[src/rtl/pa_core_ibuf_pkg.sv]
// pa_core_ibuf_pkg
//   Shared defaults for the instruction fetch buffer (PC width, instruction
//   width, buffer depth) and the push/pop operation encoding used by the
//   occupancy update logic.
package pa_core_ibuf_pkg;

   localparam int unsigned IBUF_DEPTH_DEF = 4;
   localparam int unsigned PC_W_DEF       = 32;
   localparam int unsigned INSTR_W_DEF    = 32;

   // Encoding is {pop, push} so the handshake bits map directly onto it.
   typedef enum logic [1:0] {
      IBUF_OP_IDLE = 2'b00,
      IBUF_OP_PUSH = 2'b01,
      IBUF_OP_POP  = 2'b10,
      IBUF_OP_BOTH = 2'b11
   } ibuf_op_e;

   function automatic ibuf_op_e ibuf_op(input logic push, input logic pop);
      return ibuf_op_e'({pop, push});
   endfunction

endpackage

[src/rtl/pa_core_ibuf_mem.sv]
// pa_core_ibuf_mem
//   DEPTH x WIDTH register array, one synchronous write port and one
//   asynchronous read port. Contents are not reset.
// Ports:
//   i_clk    clock
//   i_we     write enable
//   i_waddr  write address
//   i_wdata  write data
//   i_raddr  read address
//   o_rdata  read data (combinational from i_raddr)
module pa_core_ibuf_mem #(
   parameter int unsigned DEPTH = 4,
   parameter int unsigned WIDTH = 65
) (
   input  logic                     i_clk,
   input  logic                     i_we,
   input  logic [$clog2(DEPTH)-1:0] i_waddr,
   input  logic [WIDTH-1:0]         i_wdata,
   input  logic [$clog2(DEPTH)-1:0] i_raddr,
   output logic [WIDTH-1:0]         o_rdata
);

   logic [WIDTH-1:0] r_mem [DEPTH];

   always_ff @(posedge i_clk) begin
      if (i_we) begin
         r_mem[i_waddr] <= i_wdata;
      end
   end

   assign o_rdata = r_mem[i_raddr];

endmodule

[src/rtl/pa_core_ibuf.sv]
// pa_core_ibuf
//   Instruction fetch buffer between the IFU and decode. Queues up to DEPTH
//   {pc, instr, err} packets in a circular buffer and presents the oldest one
//   to decode. Flush (or reset) discards every queued entry.
// Ports:
//   clk_i, rst_i                core clock, synchronous active-high reset
//   flush_i                     pipeline redirect, drops all entries
//   in_valid_i / in_ready_o     IFU-side handshake
//   in_pc_i, in_instr_i, in_err_i   incoming packet
//   out_valid_o / out_ready_i   decode-side handshake
//   out_pc_o, out_instr_o, out_err_o  head packet (zero while empty)
//   count_o                     registered occupancy
module pa_core_ibuf
   import pa_core_ibuf_pkg::*;
#(
   parameter int unsigned DEPTH   = IBUF_DEPTH_DEF,
   parameter int unsigned PC_W    = PC_W_DEF,
   parameter int unsigned INSTR_W = INSTR_W_DEF
) (
   input  logic                     clk_i,
   input  logic                     rst_i,
   input  logic                     flush_i,
   input  logic                     in_valid_i,
   output logic                     in_ready_o,
   input  logic [PC_W-1:0]          in_pc_i,
   input  logic [INSTR_W-1:0]       in_instr_i,
   input  logic                     in_err_i,
   output logic                     out_valid_o,
   input  logic                     out_ready_i,
   output logic [PC_W-1:0]          out_pc_o,
   output logic [INSTR_W-1:0]       out_instr_o,
   output logic                     out_err_o,
   output logic [$clog2(DEPTH):0]   count_o
);

   localparam int unsigned AW = $clog2(DEPTH);
   localparam int unsigned CW = AW + 1;
   localparam int unsigned EW = PC_W + INSTR_W + 1;

   logic [AW-1:0] r_rd_ptr;
   logic [AW-1:0] r_wr_ptr;
   logic [CW-1:0] r_count;

   logic          w_full;
   logic          w_empty;
   logic          w_push;
   logic          w_pop;
   ibuf_op_e      w_op;
   logic [CW-1:0] w_count_nxt;
   logic [AW-1:0] w_rd_nxt;
   logic [AW-1:0] w_wr_nxt;
   logic [EW-1:0] w_wdata;
   logic [EW-1:0] w_rdata;

   // Ready/valid come from registered occupancy only: a pop while full does
   // not open the input until the next cycle.
   assign w_full      = (r_count == CW'(DEPTH));
   assign w_empty     = (r_count == '0);
   assign in_ready_o  = ~w_full;
   assign out_valid_o = ~w_empty;
   assign w_push      = in_valid_i & ~w_full;
   assign w_pop       = out_ready_i & ~w_empty;
   assign w_op        = ibuf_op(w_push, w_pop);

   always_comb begin
      w_count_nxt = r_count;
      w_rd_nxt    = r_rd_ptr;
      w_wr_nxt    = r_wr_ptr;
      case (w_op)
         IBUF_OP_PUSH: begin
            w_count_nxt = r_count + CW'(1);
            w_wr_nxt    = r_wr_ptr + AW'(1);
         end
         IBUF_OP_POP: begin
            w_count_nxt = r_count - CW'(1);
            w_rd_nxt    = r_rd_ptr + AW'(1);
         end
         IBUF_OP_BOTH: begin
            w_rd_nxt    = r_rd_ptr + AW'(1);
            w_wr_nxt    = r_wr_ptr + AW'(1);
         end
         default: ;
      endcase
   end

   // Flush collapses the buffer onto the write pointer; reset also zeroes it.
   always_ff @(posedge clk_i) begin
      if (rst_i) begin
         r_rd_ptr <= '0;
         r_wr_ptr <= '0;
         r_count  <= '0;
      end else if (flush_i) begin
         r_rd_ptr <= r_wr_ptr;
         r_count  <= '0;
      end else begin
         r_rd_ptr <= w_rd_nxt;
         r_wr_ptr <= w_wr_nxt;
         r_count  <= w_count_nxt;
      end
   end

   assign w_wdata = {in_pc_i, in_instr_i, in_err_i};

   pa_core_ibuf_mem #(
      .DEPTH (DEPTH),
      .WIDTH (EW)
   ) u_mem (
      .i_clk   (clk_i),
      .i_we    (w_push & ~flush_i & ~rst_i),
      .i_waddr (r_wr_ptr),
      .i_wdata (w_wdata),
      .i_raddr (r_rd_ptr),
      .o_rdata (w_rdata)
   );

   // Stale storage is masked so the head fields read zero while empty.
   assign out_pc_o    = w_empty ? '0 : w_rdata[EW-1 -: PC_W];
   assign out_instr_o = w_empty ? '0 : w_rdata[INSTR_W:1];
   assign out_err_o   = w_empty ? 1'b0 : w_rdata[0];
   assign count_o     = r_count;

endmodule

[config.mk]
export PLATFORM = asap7
export DESIGN_NAME = pa_core_ibuf
export DESIGN_NICKNAME = d
export VERILOG_FILES = /design/src/rtl/pa_core_ibuf_pkg.sv /design/src/rtl/pa_core_ibuf_mem.sv /design/src/rtl/pa_core_ibuf.sv
export SDC_FILE = /design/constraint.sdc
export NUM_CORES = 1
export LEC_CHECK = 0
export ABC_AREA = 0
export BUFFER_PORTS_ARGS = -buffer_cell BUFx2_ASAP7_75t_R
export CORE_ASPECT_RATIO = 1.25
export CORE_MARGIN = 2
export CORE_UTILIZATION = 40
export CORNER = BC
export CTS_CLUSTER_DIAMETER = 10
export DETAILED_ROUTE_END_ITERATION = 8
export PLACE_DENSITY = 0.63
export SLEW_MARGIN = 20
export SYNTH_ARGS = -nofsm -noshare
export SYNTH_HDL_FRONTEND = slang
export SYNTH_SLANG_ARGS = --single-unit
[constraint.sdc]
# times in ps, capacitances in fF
create_clock -name clk_i -period 265 [get_ports clk_i]
set_clock_uncertainty 15 [all_clocks]
set_input_delay 26.5 -clock clk_i [delete_from_list [all_inputs] [get_ports clk_i]]
set_output_delay 26.5 -clock clk_i [all_outputs]
set_load 5 [all_outputs]
[asap7_excerpts/config.mk]
# Excerpt of asap7/config.mk
# A value set with ?= is a default, which the design's own settings replace.
export DONT_USE_CELLS          = *x1p*_ASAP7* *xp*_ASAP7*
export DONT_USE_CELLS          += SDF* ICG*
export PLACE_DENSITY ?= 0.60
export MIN_ROUTING_LAYER       ?= M2
export MIN_CLK_ROUTING_LAYER   ?= M4
export MAX_ROUTING_LAYER       ?= M7
[asap7_excerpts/tech.lef]
# Excerpt of asap7/lef/asap7_tech_1x_201209.lef
LAYER M2
  TYPE ROUTING ;
  DIRECTION HORIZONTAL ;
  WIDTH 0.018 ;
  PITCH 0.045 0.036 ;
END M2
LAYER M3
  TYPE ROUTING ;
  DIRECTION VERTICAL ;
  PITCH 0.036 ;
  WIDTH 0.018 ;
END M3
LAYER M4
  TYPE ROUTING ;
  DIRECTION HORIZONTAL ;
  PITCH 0.048 ;
  WIDTH 0.024 ;
END M4
LAYER M5
  TYPE ROUTING ;
  DIRECTION VERTICAL ;
  PITCH 0.048 ;
  WIDTH 0.024 ;
END M5
LAYER M6
  TYPE ROUTING ;
  DIRECTION HORIZONTAL ;
  PITCH 0.064 ;
  WIDTH 0.032 ;
END M6
LAYER M7
  TYPE ROUTING ;
  DIRECTION VERTICAL ;
  PITCH 0.064 ;
  WIDTH 0.032 ;
  TYPE ROUTING ;
  DIRECTION VERTICAL ;
END M7
# Excerpt of asap7/lef/asap7sc7p5t_28_R_1x_220121a.lef
SITE asap7sc7p5t
  CLASS CORE ;
  SIZE 0.054 BY 0.270 ;
END asap7sc7p5t
[asap7_excerpts/setRC.tcl]
# Excerpt of asap7/setRC.tcl
# kohm/um and fF/um, for estimates until the routed wires are extracted.
set_layer_rc -layer M2 -resistance 4.62311E-02 -capacitance 1.84542E-01
set_layer_rc -layer M3 -resistance 3.63251E-02 -capacitance 1.53955E-01
set_layer_rc -layer M4 -resistance 2.03083E-02 -capacitance 1.89434E-01
set_layer_rc -layer M5 -resistance 1.93005E-02 -capacitance 1.71593E-01
set_layer_rc -layer M6 -resistance 1.18619E-02 -capacitance 1.76146E-01
set_layer_rc -layer M7 -resistance 1.25311E-02 -capacitance 1.47030E-01
set_wire_rc -signal -resistance 3.23151E-02 -capacitance 1.73323E-01
set_wire_rc -clock -resistance 5.13971E-02 -capacitance 1.44549E-01
[asap7_excerpts/cells.lib]
/* Excerpt of the cell library that the flow read, with its values unchanged. It holds, for a
   selection of cell families, the type with the most total area after synthesis of run 1. It also
   covers part of the worst setup path after synthesis of run 1. Some of that path's arcs have their
   delay table, with only the index points near the path's slews and loads. Where several tables fit
   an arc's edges, the slowest sets its delay; tables that set no delay on this path are left out.
   The other tables are samples, cut to their first index points. Units and nominal conditions, the
   same in each file, are given once. Other cells, attributes and tables are omitted. */
/* asap7/lib/NLDM/asap7sc7p5t_AO_RVT_FF_nldm_211120.lib.gz */
library (asap7sc7p5t_AO_RVT_FF_nldm_211120) {
  delay_model : table_lookup;
  capacitive_load_unit (1,ff);
  leakage_power_unit : "1pW";
  time_unit : "1ps";
  voltage_unit : "1V";
  nom_temperature : 0;
  nom_voltage : 0.77;
  operating_conditions (PVT_0P77V_0C) {
    process : 1;
    temperature : 0;
    voltage : 0.77;
  }
  cell (AO21x1_ASAP7_75t_R) {
    area : 0.08748;
    leakage_power () {
      value : 82.0151;
    }
    pin (Y) {
      direction : output;
      function : "(A1 * A2) + (B)";
    }
    pin (A1) {
      direction : input;
      capacitance : 0.620008;
    }
    pin (A2) {
      direction : input;
      capacitance : 0.634173;
    }
    pin (B) {
      direction : input;
      capacitance : 0.634463;
    }
  }
}
/* asap7/lib/NLDM/asap7sc7p5t_INVBUF_RVT_FF_nldm_220122.lib.gz */
library (asap7sc7p5t_INVBUF_RVT_FF_nldm_211120) {
  lu_table_template (delay_template_7x7_x1) {
    variable_1 : input_net_transition;
    variable_2 : total_output_net_capacitance;
  }
  cell (BUFx2_ASAP7_75t_R) {
    area : 0.0729;
    pin (Y) {
      direction : output;
      function : "A";
      timing () {
        related_pin : "A";
        timing_sense : positive_unate;
        timing_type : combinational;
        cell_fall (delay_template_7x7_x1) {
          index_1 ("10, 20");
          index_2 ("2.88, 5.76, 11.52");
          values ( \
            "17.2451, 21.0313, 27.9712", \
            "20.3794, 24.1683, 31.066" \
          );
        }
      }
    }
    pin (A) {
      direction : input;
      capacitance : 0.577042;
    }
  }
}
/* asap7/lib/NLDM/asap7sc7p5t_OA_RVT_FF_nldm_211120.lib.gz */
library (asap7sc7p5t_OA_RVT_FF_nldm_211120) {
  lu_table_template (delay_template_7x7_x1) {
    variable_1 : input_net_transition;
    variable_2 : total_output_net_capacitance;
  }
  power_lut_template (power_template_7x7_x1) {
    variable_1 : input_transition_time;
    variable_2 : total_output_net_capacitance;
  }
  cell (OA211x2_ASAP7_75t_R) {
    area : 0.11664;
    leakage_power () {
      value : 109.87;
    }
    pin (Y) {
      direction : output;
      function : "(A1 * B * C) + (A2 * B * C)";
      internal_power () {
        related_pin : "C";
        when : "(!A1 * A2 * B)";
        rise_power (power_template_7x7_x1) {
          index_1 ("5, 10");
          index_2 ("1.44, 2.88, 5.76");
          values ( \
            "0.241871, 0.248194, 0.257926", \
            "0.239628, 0.245737, 0.255553" \
          );
        }
      }
    }
    pin (A1) {
      direction : input;
      capacitance : 0.541166;
    }
    pin (A2) {
      direction : input;
      capacitance : 0.570419;
    }
    pin (B) {
      direction : input;
      capacitance : 0.437017;
    }
    pin (C) {
      direction : input;
      capacitance : 0.447261;
    }
  }
  cell (OA21x2_ASAP7_75t_R) {
    area : 0.10206;
    pin (Y) {
      direction : output;
      function : "(A1 * B) + (A2 * B)";
      timing () {
        related_pin : "B";
        timing_sense : positive_unate;
        timing_type : combinational;
        when : "(A1 * !A2)";
        cell_rise (delay_template_7x7_x1) {
          index_1 ("10, 20, 40");
          index_2 ("2.88, 5.76, 11.52");
          values ( \
            "19.688, 24.067, 32.0298", \
            "21.4773, 25.8598, 33.8223", \
            "24.3251, 28.7729, 36.8195" \
          );
        }
      }
    }
    pin (A1) {
      direction : input;
      capacitance : 0.618357;
    }
    pin (A2) {
      direction : input;
      capacitance : 0.64849;
    }
    pin (B) {
      direction : input;
      capacitance : 0.636321;
    }
  }
}
/* asap7/lib/NLDM/asap7sc7p5t_SIMPLE_RVT_FF_nldm_211120.lib.gz */
library (asap7sc7p5t_SIMPLE_RVT_FF_nldm_250407) {
  lu_table_template (delay_template_7x7) {
    variable_1 : input_net_transition;
    variable_2 : total_output_net_capacitance;
  }
  cell (NAND3x1_ASAP7_75t_R) {
    area : 0.16038;
    pin (Y) {
      direction : output;
      function : "(!A) + (!B) + (!C)";
      timing () {
        related_pin : "A";
        timing_sense : negative_unate;
        timing_type : combinational;
        cell_rise (delay_template_7x7) {
          index_1 ("20, 40, 80");
          index_2 ("2.88, 5.76");
          values ( \
            "18.2093, 26.0992", \
            "23.8799, 32.908", \
            "32.1917, 43.9108" \
          );
        }
      }
    }
    pin (A) {
      direction : input;
      capacitance : 1.42068;
    }
    pin (B) {
      direction : input;
      capacitance : 1.38196;
    }
    pin (C) {
      direction : input;
      capacitance : 1.33341;
    }
  }
}
/* asap7/lib/NLDM/asap7sc7p5t_SEQ_RVT_FF_nldm_220123.lib */
library (asap7sc7p5t_SEQ_RVT_FF_nldm_220123) {
  lu_table_template (delay_template_7x7) {
    variable_1 : input_net_transition;
    variable_2 : total_output_net_capacitance;
  }
  power_lut_template (passive_power_template_7x1) {
    variable_1 : input_transition_time;
  }
  cell (DFFHQNx1_ASAP7_75t_R) {
    area : 0.2916;
    leakage_power () {
      value : 150.698;
    }
    pin (QN) {
      direction : output;
      function : "IQN";
      timing () {
        related_pin : "CLK";
        timing_sense : non_unate;
        timing_type : rising_edge;
        cell_fall (delay_template_7x7) {
          index_1 ("5, 10");
          index_2 ("0.72, 1.44, 2.88");
          values ( \
            "32.221, 35.789, 41.5655", \
            "33.746, 37.3171, 43.095" \
          );
        }
      }
    }
    pin (CLK) {
      direction : input;
      capacitance : 0.52201;
      internal_power () {
        when : "(!D * !QN)";
        fall_power (passive_power_template_7x1) {
          index_1 ("5, 10");
          values ( \
            "0.729938, 0.724046" \
          );
        }
      }
    }
    pin (D) {
      direction : input;
      capacitance : 0.62135;
    }
    ff (IQN,IQNN) {
      clocked_on : "CLK";
      next_state : "!D";
    }
  }
}
# The excerpt's cells in the synthesized netlist of run 1
synth_cells_by_type:
  columns: ["cell_type", "count", "total_area_um2"]
  rows:
  - ["DFFHQNx1", 269, 78.440]
  - ["OA211x2", 132, 15.396]
  - ["AO21x1", 162, 14.172]
  - ["BUFx2", 106, 7.727]
  - ["OA21x2", 69, 7.042]
  - ["NAND3x1", 1, 0.160]
  - ["other types (21)", 834, 69.022]
  - ["total", 1573, 191.960]

# Worst setup path after synthesis of run 1, arc by arc
# No wires, ideal clock.
synth_launch:
  path_kind: "reg2out"
  launch_clock_arrival_ps: 0.0
synth_path_arcs:
  columns: ["cell_type", "pins", "edges", "in_slew_ps", "fanout", "load_cap_fF", "arc_delay_ps"]
  rows:
  - ["DFFHQNx1", "CLK->QN", "rise->fall", 0.0, 2, 1.12, 32.7]
  - ["BUFx2", "A->Y", "fall->fall", 15.3, 10, 7.58, 24.9]
  - ["NAND3x1", "A->Y", "fall->rise", 21.7, 6, 4.54, 23.3]
  - ["BUFx2", "A->Y", "rise->rise", 38.9, 10, 6.13, 27.6]
  - ["BUFx2", "A->Y", "rise->rise", 21.7, 10, 10.73, 30.5]
  - ["OA21x2", "B->Y", "rise->rise", 34.7, 1, 5.00, 26.8]
synth_capture:
  arrival_ps: 165.8
  required_ps: 223.5
  path_slack_ps: 57.7

==> results of run 1 <==
[worst min-delay path: cells and delay by family]
kind | cells | cell delay (ps)
buffers and inverters | 3 | 45
AND/OR/NAND/NOR | 1 | 16
AO/OA/AOI/OAI | 1 | 5
[per-stage QoR]
step	setup WS, ps	util, %
floorplan	57.7	-
global placement	25.5	41.9
detailed placement	30.0	41.9
CTS	-20.5	49.5
global route	-31.9	49.7
finish	-26.2	49.7
[power groups by stage]
stage	combinational, µW	clock (µW)	sequential (µW)
after floorplan	837	0	2220
after global placement	953	0	2230
after detailed placement	959	0	2240
after CTS	1150	1190	2200
after global routing	1210	1230	2210
final	1160	1180	2200
[state kept, by name (all words and copies together), names as in the netlist, named ones only]
| register | count |
|---|---|
| u_mem.r_mem | 260 |
| count_o | 3 |
| r_rd_ptr | 2 |
| r_wr_ptr | 2 |
[layout make-up]
class / instances / area [µm²] / area share, %
sequential: 269 / 78.5 / 33.3
clock inverter: 2 / 0.437 / 0.186
clock buffer: 25 / 5.89 / 2.50
inverter: 270 / 11.9 / 5.04
tap: 180 / 5.25 / 2.23
timing repair buffer: 476 / 44.3 / 18.8
multi-input combinational: 888 / 89.2 / 37.9
[metal layers]
layer  vias up  track usage [%]  share of wire (%)  routed length (µm)
M2        8389             20.1                 37                1950
M7           -                0                  0                   0
M3         841             20.2                 51                2670
M4         118             1.82                9.0                 473
M1        5941                -                  -                   -
M6           0                0              0.057                   3
M5           2             1.72                2.7                 141
[timing repair]
item                                   4_1_cts  5_1_grt
gates resized for setup                    156       19
setup buffers                               11        0
endpoints found under the hold margin      268        0
setup endpoints to repair                   65       65
hold buffers                               274        0
pin swaps                                   43       18
gates cloned                                19        1
[cells in the final DEF, fill, tap and decap left out, types with 3 or more instances in the layout]
master    count
OA21x2       69
OA211x2     132
BUFx2       369
BUFx24        3
AND3x1      132
XNOR2x2       3
BUFx3        30
AND4x1       65
OR2x2         3
BUFx16f      22
INVx1       268
AO21x2      100
AOI21x1      70
BUFx8         5
AND2x2        3
BUFx4f       11
BUFx12f       8
BUFx6f       48
BUFx10        3
OR3x1         5
AO21x1      162
NAND2x1     113
DFFHQNx1    267
NAND2x2      22
[worst max-delay path by stage]
stage	startpoint	end	slack, ps	cells after the start
after global routing	count_o[0]	out_pc_o[25]	-32	5
after CTS	register	out_instr_o[2]	-20	7
after global placement	register	out_pc_o[28]	25	4
after floorplan	count_o[2]	out_instr_o[22]	58	5
final	count_o[2]	out_pc_o[25]	-26	5
after detailed placement	register	out_err_o	30	4
[cells by family after synthesis]
| kind of cell | share of synthesized area, % |
|---|---|
| AO/OA/AOI/OAI | 28.7 |
| buffers and inverters | 13.4 |
| AND/OR/NAND/NOR | 16.7 |
| flip-flops | 40.9 |
| XOR/XNOR | 0.334 |
==> flow_metrics.env, run 1 <==
export IMPL_rsz_0062_raised_after_global_routing="true"
export IMPL_run_status="finished, violations left"
export IMPL_layout_area_overhead_pct=22.6
export IMPL_initial_core_util_pct=40.5
export IMPL_clk_pin_slew_ps=15
export IMPL_postPlaceCellArea_um2=198
export IMPL_grt_pass1_wl_mm=7.91
export IMPL_yosys_warnings=1
export IMPL_worstSetupPathType="reg2out"
export IMPL_detail_route_wirelength_mm=5.24
export IMPL_dr_first_iter_drc_count=304
export IMPL_setup_total_negative_slack_ps=-942
export IMPL_tritoncts="done"
export IMPL_maxCapViolCount=0
export IMPL_largest_area_contributor_in_the_synthesized_netlist="DFFHQNx1"
export IMPL_r2r_slack_ps=31
export IMPL_routed_via_count=15300
export IMPL_crit_path_end_kind="output port"
export IMPL_grt_overall_usage_pct=9.10
export IMPL_cts_max_path_buffers=3
export IMPL_commonest_cells_in_the_synthesized_netlist="270 x INVx1, 269 x DFFHQNx1, 162 x AO21x1"
export IMPL_crit_required_ps=224
export IMPL_synth_top_cells_by_area="DFFHQNx1 41%, OA211x2 8.0%, AO21x1 7.4%"
export IMPL_avgRoutedWirePerCell_um=2.48
export IMPL_drcViolationCount=0
export IMPL_floorplan_die_height_um=28.5
export IMPL_worstReg2RegEnd="u_mem.r_mem[3][40]"
export IMPL_yosys_area_top_type_share_pct=40.9
export IMPL_nFillCells=2517
export IMPL_switching_share_pct=27.6
export IMPL_drt_vias_per_instance=7.25
export IMPL_power_frac_clock_pct=26.1
export IMPL_hp_class="in2reg"
export IMPL_syn_num_nets=1643
export IMPL_power_switching_uw=1250
export IMPL_pwr_share_comb_pct=25.5
export IMPL_path_delay_family="buffers and inverters"
export IMPL_tritoncts_num_buffers=16
export IMPL_finalMaxSlewViolations=0
export IMPL_vias_in_the_first_global_route=14300
export IMPL_drt_first_pass_iters=4
export IMPL_async_reset_ff_share_pct=0
export IMPL_worstHoldEndpoint="r_wr_ptr[0]"
export IMPL_cp_common_cell="BUFx3"
export IMPL_worstPathArrival_ps=250
export IMPL_vdd_ir_drop_max_v=0.00592
export IMPL_cts_htree_levels=1
export IMPL_critical_path_max_stage_delay_ps=44
export IMPL_placedCellCount=1778
export IMPL_synth_most_common_cell="INVx1"
export IMPL_placementRows=90
export IMPL_hpwlAfterDp_mm=2.75
export IMPL_synth_cell_area_um2=192
export IMPL_pwr_share_seq_pct=48.4
export IMPL_gpl_final_weighted_congestion=0.542
export IMPL_synth_area_per_cell_um2=0.122
export IMPL_ys_dominant_reg_cell="DFFHQNx1"
export IMPL_n_antenna_cell=0
export IMPL_die_w_um=23.6
export IMPL_power_consumption_uw=4530
export IMPL_final_cell_count_no_fill=2110
export IMPL_port_buffers=139
export IMPL_dieArea_um2=672
export IMPL_gr_total_overflow=0
export IMPL_setup_ws_ps=-26.2
export IMPL_violations="negative setup slack"
export IMPL_start_kind="register"
export IMPL_final_layout_size_suffix_gt1_share_pct=43.8
export IMPL_clk_latency_ps=66
export IMPL_critical_path_max_fanout=39
export IMPL_clk_tree_root_cell="BUFx8"
export IMPL_cpMaxStageDelayCell="DFFHQNx1"
export IMPL_pin_count_of_the_biggest_net_entering_global_routing=77
export IMPL_r2r_start="r_wr_ptr[0]"
export IMPL_syn_instance_count=1573
export IMPL_finalCritPeriodShare_pct=110
export IMPL_path_buf_inv=3
export IMPL_hold_viol_final=0
export IMPL_worst_hold_slack_across_all_endpoints_ps=3.77
export IMPL_r2r_worst_path_depth=5
export IMPL_yosys_cell_types_count=27
export IMPL_worst_pin_slew_ps=165
export IMPL_hold_path_startpoint="rst_i"
export IMPL_cts_sinks=269
export IMPL_cellLeakagePower_uw=0.165
export IMPL_synth_seq_cells=269
export IMPL_postLayoutCellArea_um2=235
export IMPL_crit_chain="BUFx3, NAND3x2, BUFx6f, OA21x2, BUFx3"
export IMPL_power_per_cell_area_nw_per_um2=19300
export IMPL_timing_final_setup_violations=65
export IMPL_p_int_uw=3280
export IMPL_final_antenna_net_count=0
export IMPL_worst_slew_margin_rel_pct=48.5
export IMPL_number_of_placed_i_o_pins=140
export IMPL_fmaxAchievable_mhz=3430
export IMPL_nets_finish=1991
export IMPL_whs_path_depth=5
export IMPL_placeableCoreArea_um2=474
export IMPL_synth_seq_area_share_pct=40.9
export IMPL_finalCriticalPeriod_ps=291
No activity file was read; power rests on OpenSTA's default activity.
==> run 2, diff against run 1 <==
CELL_PAD_IN_SITES_DETAIL_PLACEMENT = 1   (was not set)
CELL_PAD_IN_SITES_GLOBAL_PLACEMENT = 1   (was not set)
PLACE_DENSITY = 0.76   (was 0.63)
SETUP_SLACK_MARGIN = 5.0   (was not set)
==> flow_metrics.env, run 2 (synthesis results as in run 1) <==
export IMPL_floorplan_die_height_um=28.5
export IMPL_placement_setup_worst_slack_ps=39.6
export IMPL_r2r_slack_ps=22
export IMPL_fmaxAchievable_mhz=3560
export IMPL_worst_hold_slack_across_all_endpoints_ps=6.31
export IMPL_setup_ws_ps=-16.1
export IMPL_nFillCells=3238
export IMPL_grt_pass1_wl_mm=8.11
export IMPL_timing_final_setup_violations=65
export IMPL_pwr_share_seq_pct=49.1
export IMPL_hold_viol_final=0
export IMPL_layout_cells_most_common_list="366 x BUFx2, 268 x INVx1, 267 x DFFHQNx1"
export IMPL_port_buffers=139
export IMPL_power_frac_clock_pct=25.3
export IMPL_die_w_um=23.6
export IMPL_grt_overall_usage_pct=9.32
export IMPL_multi_input_area_um2=88.4
export IMPL_drt_vias_per_instance=7.28
export IMPL_final_antenna_net_count=0
export IMPL_registers_top_by_ff_count="u_mem.r_mem"
export IMPL_rsz_0062_raised_after_global_routing="true"
export IMPL_gpl_final_weighted_congestion=0.543
export IMPL_initial_core_util_pct=40.5
export IMPL_cts_max_path_buffers=3
export IMPL_tritoncts_num_buffers=15
export IMPL_power_switching_uw=1230
export IMPL_p_int_uw=3230
export IMPL_grt_busiest_layer="M3"
export IMPL_run_status="finished, violations left"
export IMPL_number_of_placed_i_o_pins=140
export IMPL_cts_htree_levels=1
export IMPL_ff_latch_area_um2=78.5
export IMPL_largest_reg_flops=260
export IMPL_finalCriticalPeriod_ps=281
export IMPL_detail_route_wirelength_mm=5.32
export IMPL_setup_total_negative_slack_ps=-600
export IMPL_dr_first_iter_drc_count=301
export IMPL_drt_first_pass_iters=6
export IMPL_cellLeakagePower_uw=0.159
export IMPL_final_core_util_pct=49.0
export IMPL_critical_path_max_fanout=65
export IMPL_drcViolationCount=0
export IMPL_gr_total_overflow=0
export IMPL_power_per_cell_area_nw_per_um2=19200
export IMPL_clk_pin_slew_ps=14
export IMPL_grt_m3_usage_pct=22.1
export IMPL_start_kind="register"
export IMPL_placementRows=90
export IMPL_vdd_ir_drop_max_v=0.00641
export IMPL_switching_share_pct=27.5
export IMPL_worst_slew_margin_rel_pct=58.5
export IMPL_crit_required_ps=224
export IMPL_grtUsagem4_pct=1.58
export IMPL_pwr_share_comb_pct=25.5
export IMPL_maxCapViolCount=0
export IMPL_grt_use_m2_pct=19.1
export IMPL_final_layout_size_suffix_gt1_share_pct=43.0
export IMPL_cts_sinks=269
export IMPL_routed_via_count=15300
export IMPL_worstSetupPathType="reg2out"
export IMPL_finalCritPeriodShare_pct=106
export IMPL_violations="negative setup slack"
export IMPL_dieArea_um2=672
export IMPL_avgRoutedWirePerCell_um=2.53
export IMPL_hp_class="in2reg"
export IMPL_final_common_cell="BUFx2"
export IMPL_clk_tree_root_cell="BUFx8"
export IMPL_crit_path_end_kind="output port"
export IMPL_tritoncts="done"
export IMPL_finalMaxSlewViolations=0
export IMPL_layout_area_overhead_pct=20.8
export IMPL_clk_latency_ps=64
export IMPL_hpwlAfterDp_mm=3.06
export IMPL_worstPathArrival_ps=240
export IMPL_power_consumption_uw=4460
export IMPL_worst_pin_slew_ps=133
export IMPL_pin_count_of_the_biggest_net_entering_global_routing=67
export IMPL_vias_in_the_first_global_route=15100
export IMPL_n_antenna_cell=0
export IMPL_placeableCoreArea_um2=474
export IMPL_nets_finish=1987
==> run 2: through the flow <==
stage | cells | area [µm²]
2_1_floorplan | 1573 | 192
3_3_place_gp | 1794 | 199
3_5_place_dp | 1794 | 199
4_1_cts | 2102 | 231
5_1_grt | 2105 | 232
6_report | 2105 | 232
==> run 2: layout make-up <==
cell class	count	area share [%]
sequential	269	33.8
clock buffer	23	2.42
multi-input combinational	888	38.1
timing repair buffer	473	18.2
tap	180	2.26
inverter	270	5.10
clock inverter	2	0.0629
==> run 2: worst max-delay path: stages, from the launching register on <==
cell      delay, ps
DFFHQNx1         44
BUFx10           30
OA211x2          48
OA21x2           19
BUFx6f           14
==> run 2: per-layer routing <==
metal | routed length [µm] | up-vias
M2 | 1940 | 8610
M3 | 2880 | 670
M5 | 136 | 0
M7 | 0 | -
M6 | 0 | 0
M1 | - | 5932
M4 | 361 | 108
==> run 2: power by group through the flow <==
stage	Clock (µW)	Combinational, µW	Sequential, µW
floorplan	0	837	2220
global placement	0	953	2240
detailed placement	0	967	2240
CTS	1140	1120	2190
global route	1170	1190	2200
finish	1130	1140	2190
==> run 2: timing repair <==
| item | CTS | global route |
|---|---|---|
| gates cloned | 5 | 2 |
| hold buffers | 273 | 0 |
| endpoints found under the setup margin | 65 | 65 |
| pin swaps | 0 | 3 |
| setup buffers | 5 | 2 |
| endpoints found under the hold margin | 268 | 0 |
| gates resized for setup | 169 | 36 |
==> run 2: final timing paths <==
| check | startpoint | endpoint | cells past startpoint |
|---|---|---|---|
| max | register | out_pc_o[21] | 4 |
| min | in_instr_i[26] | u_mem.r_mem[3][27] | 5 |
| max reg2reg | count_o[1] | u_mem.r_mem[3][61] | 7 |
| min reg2reg | r_wr_ptr[0] | r_wr_ptr[0] | 1 |
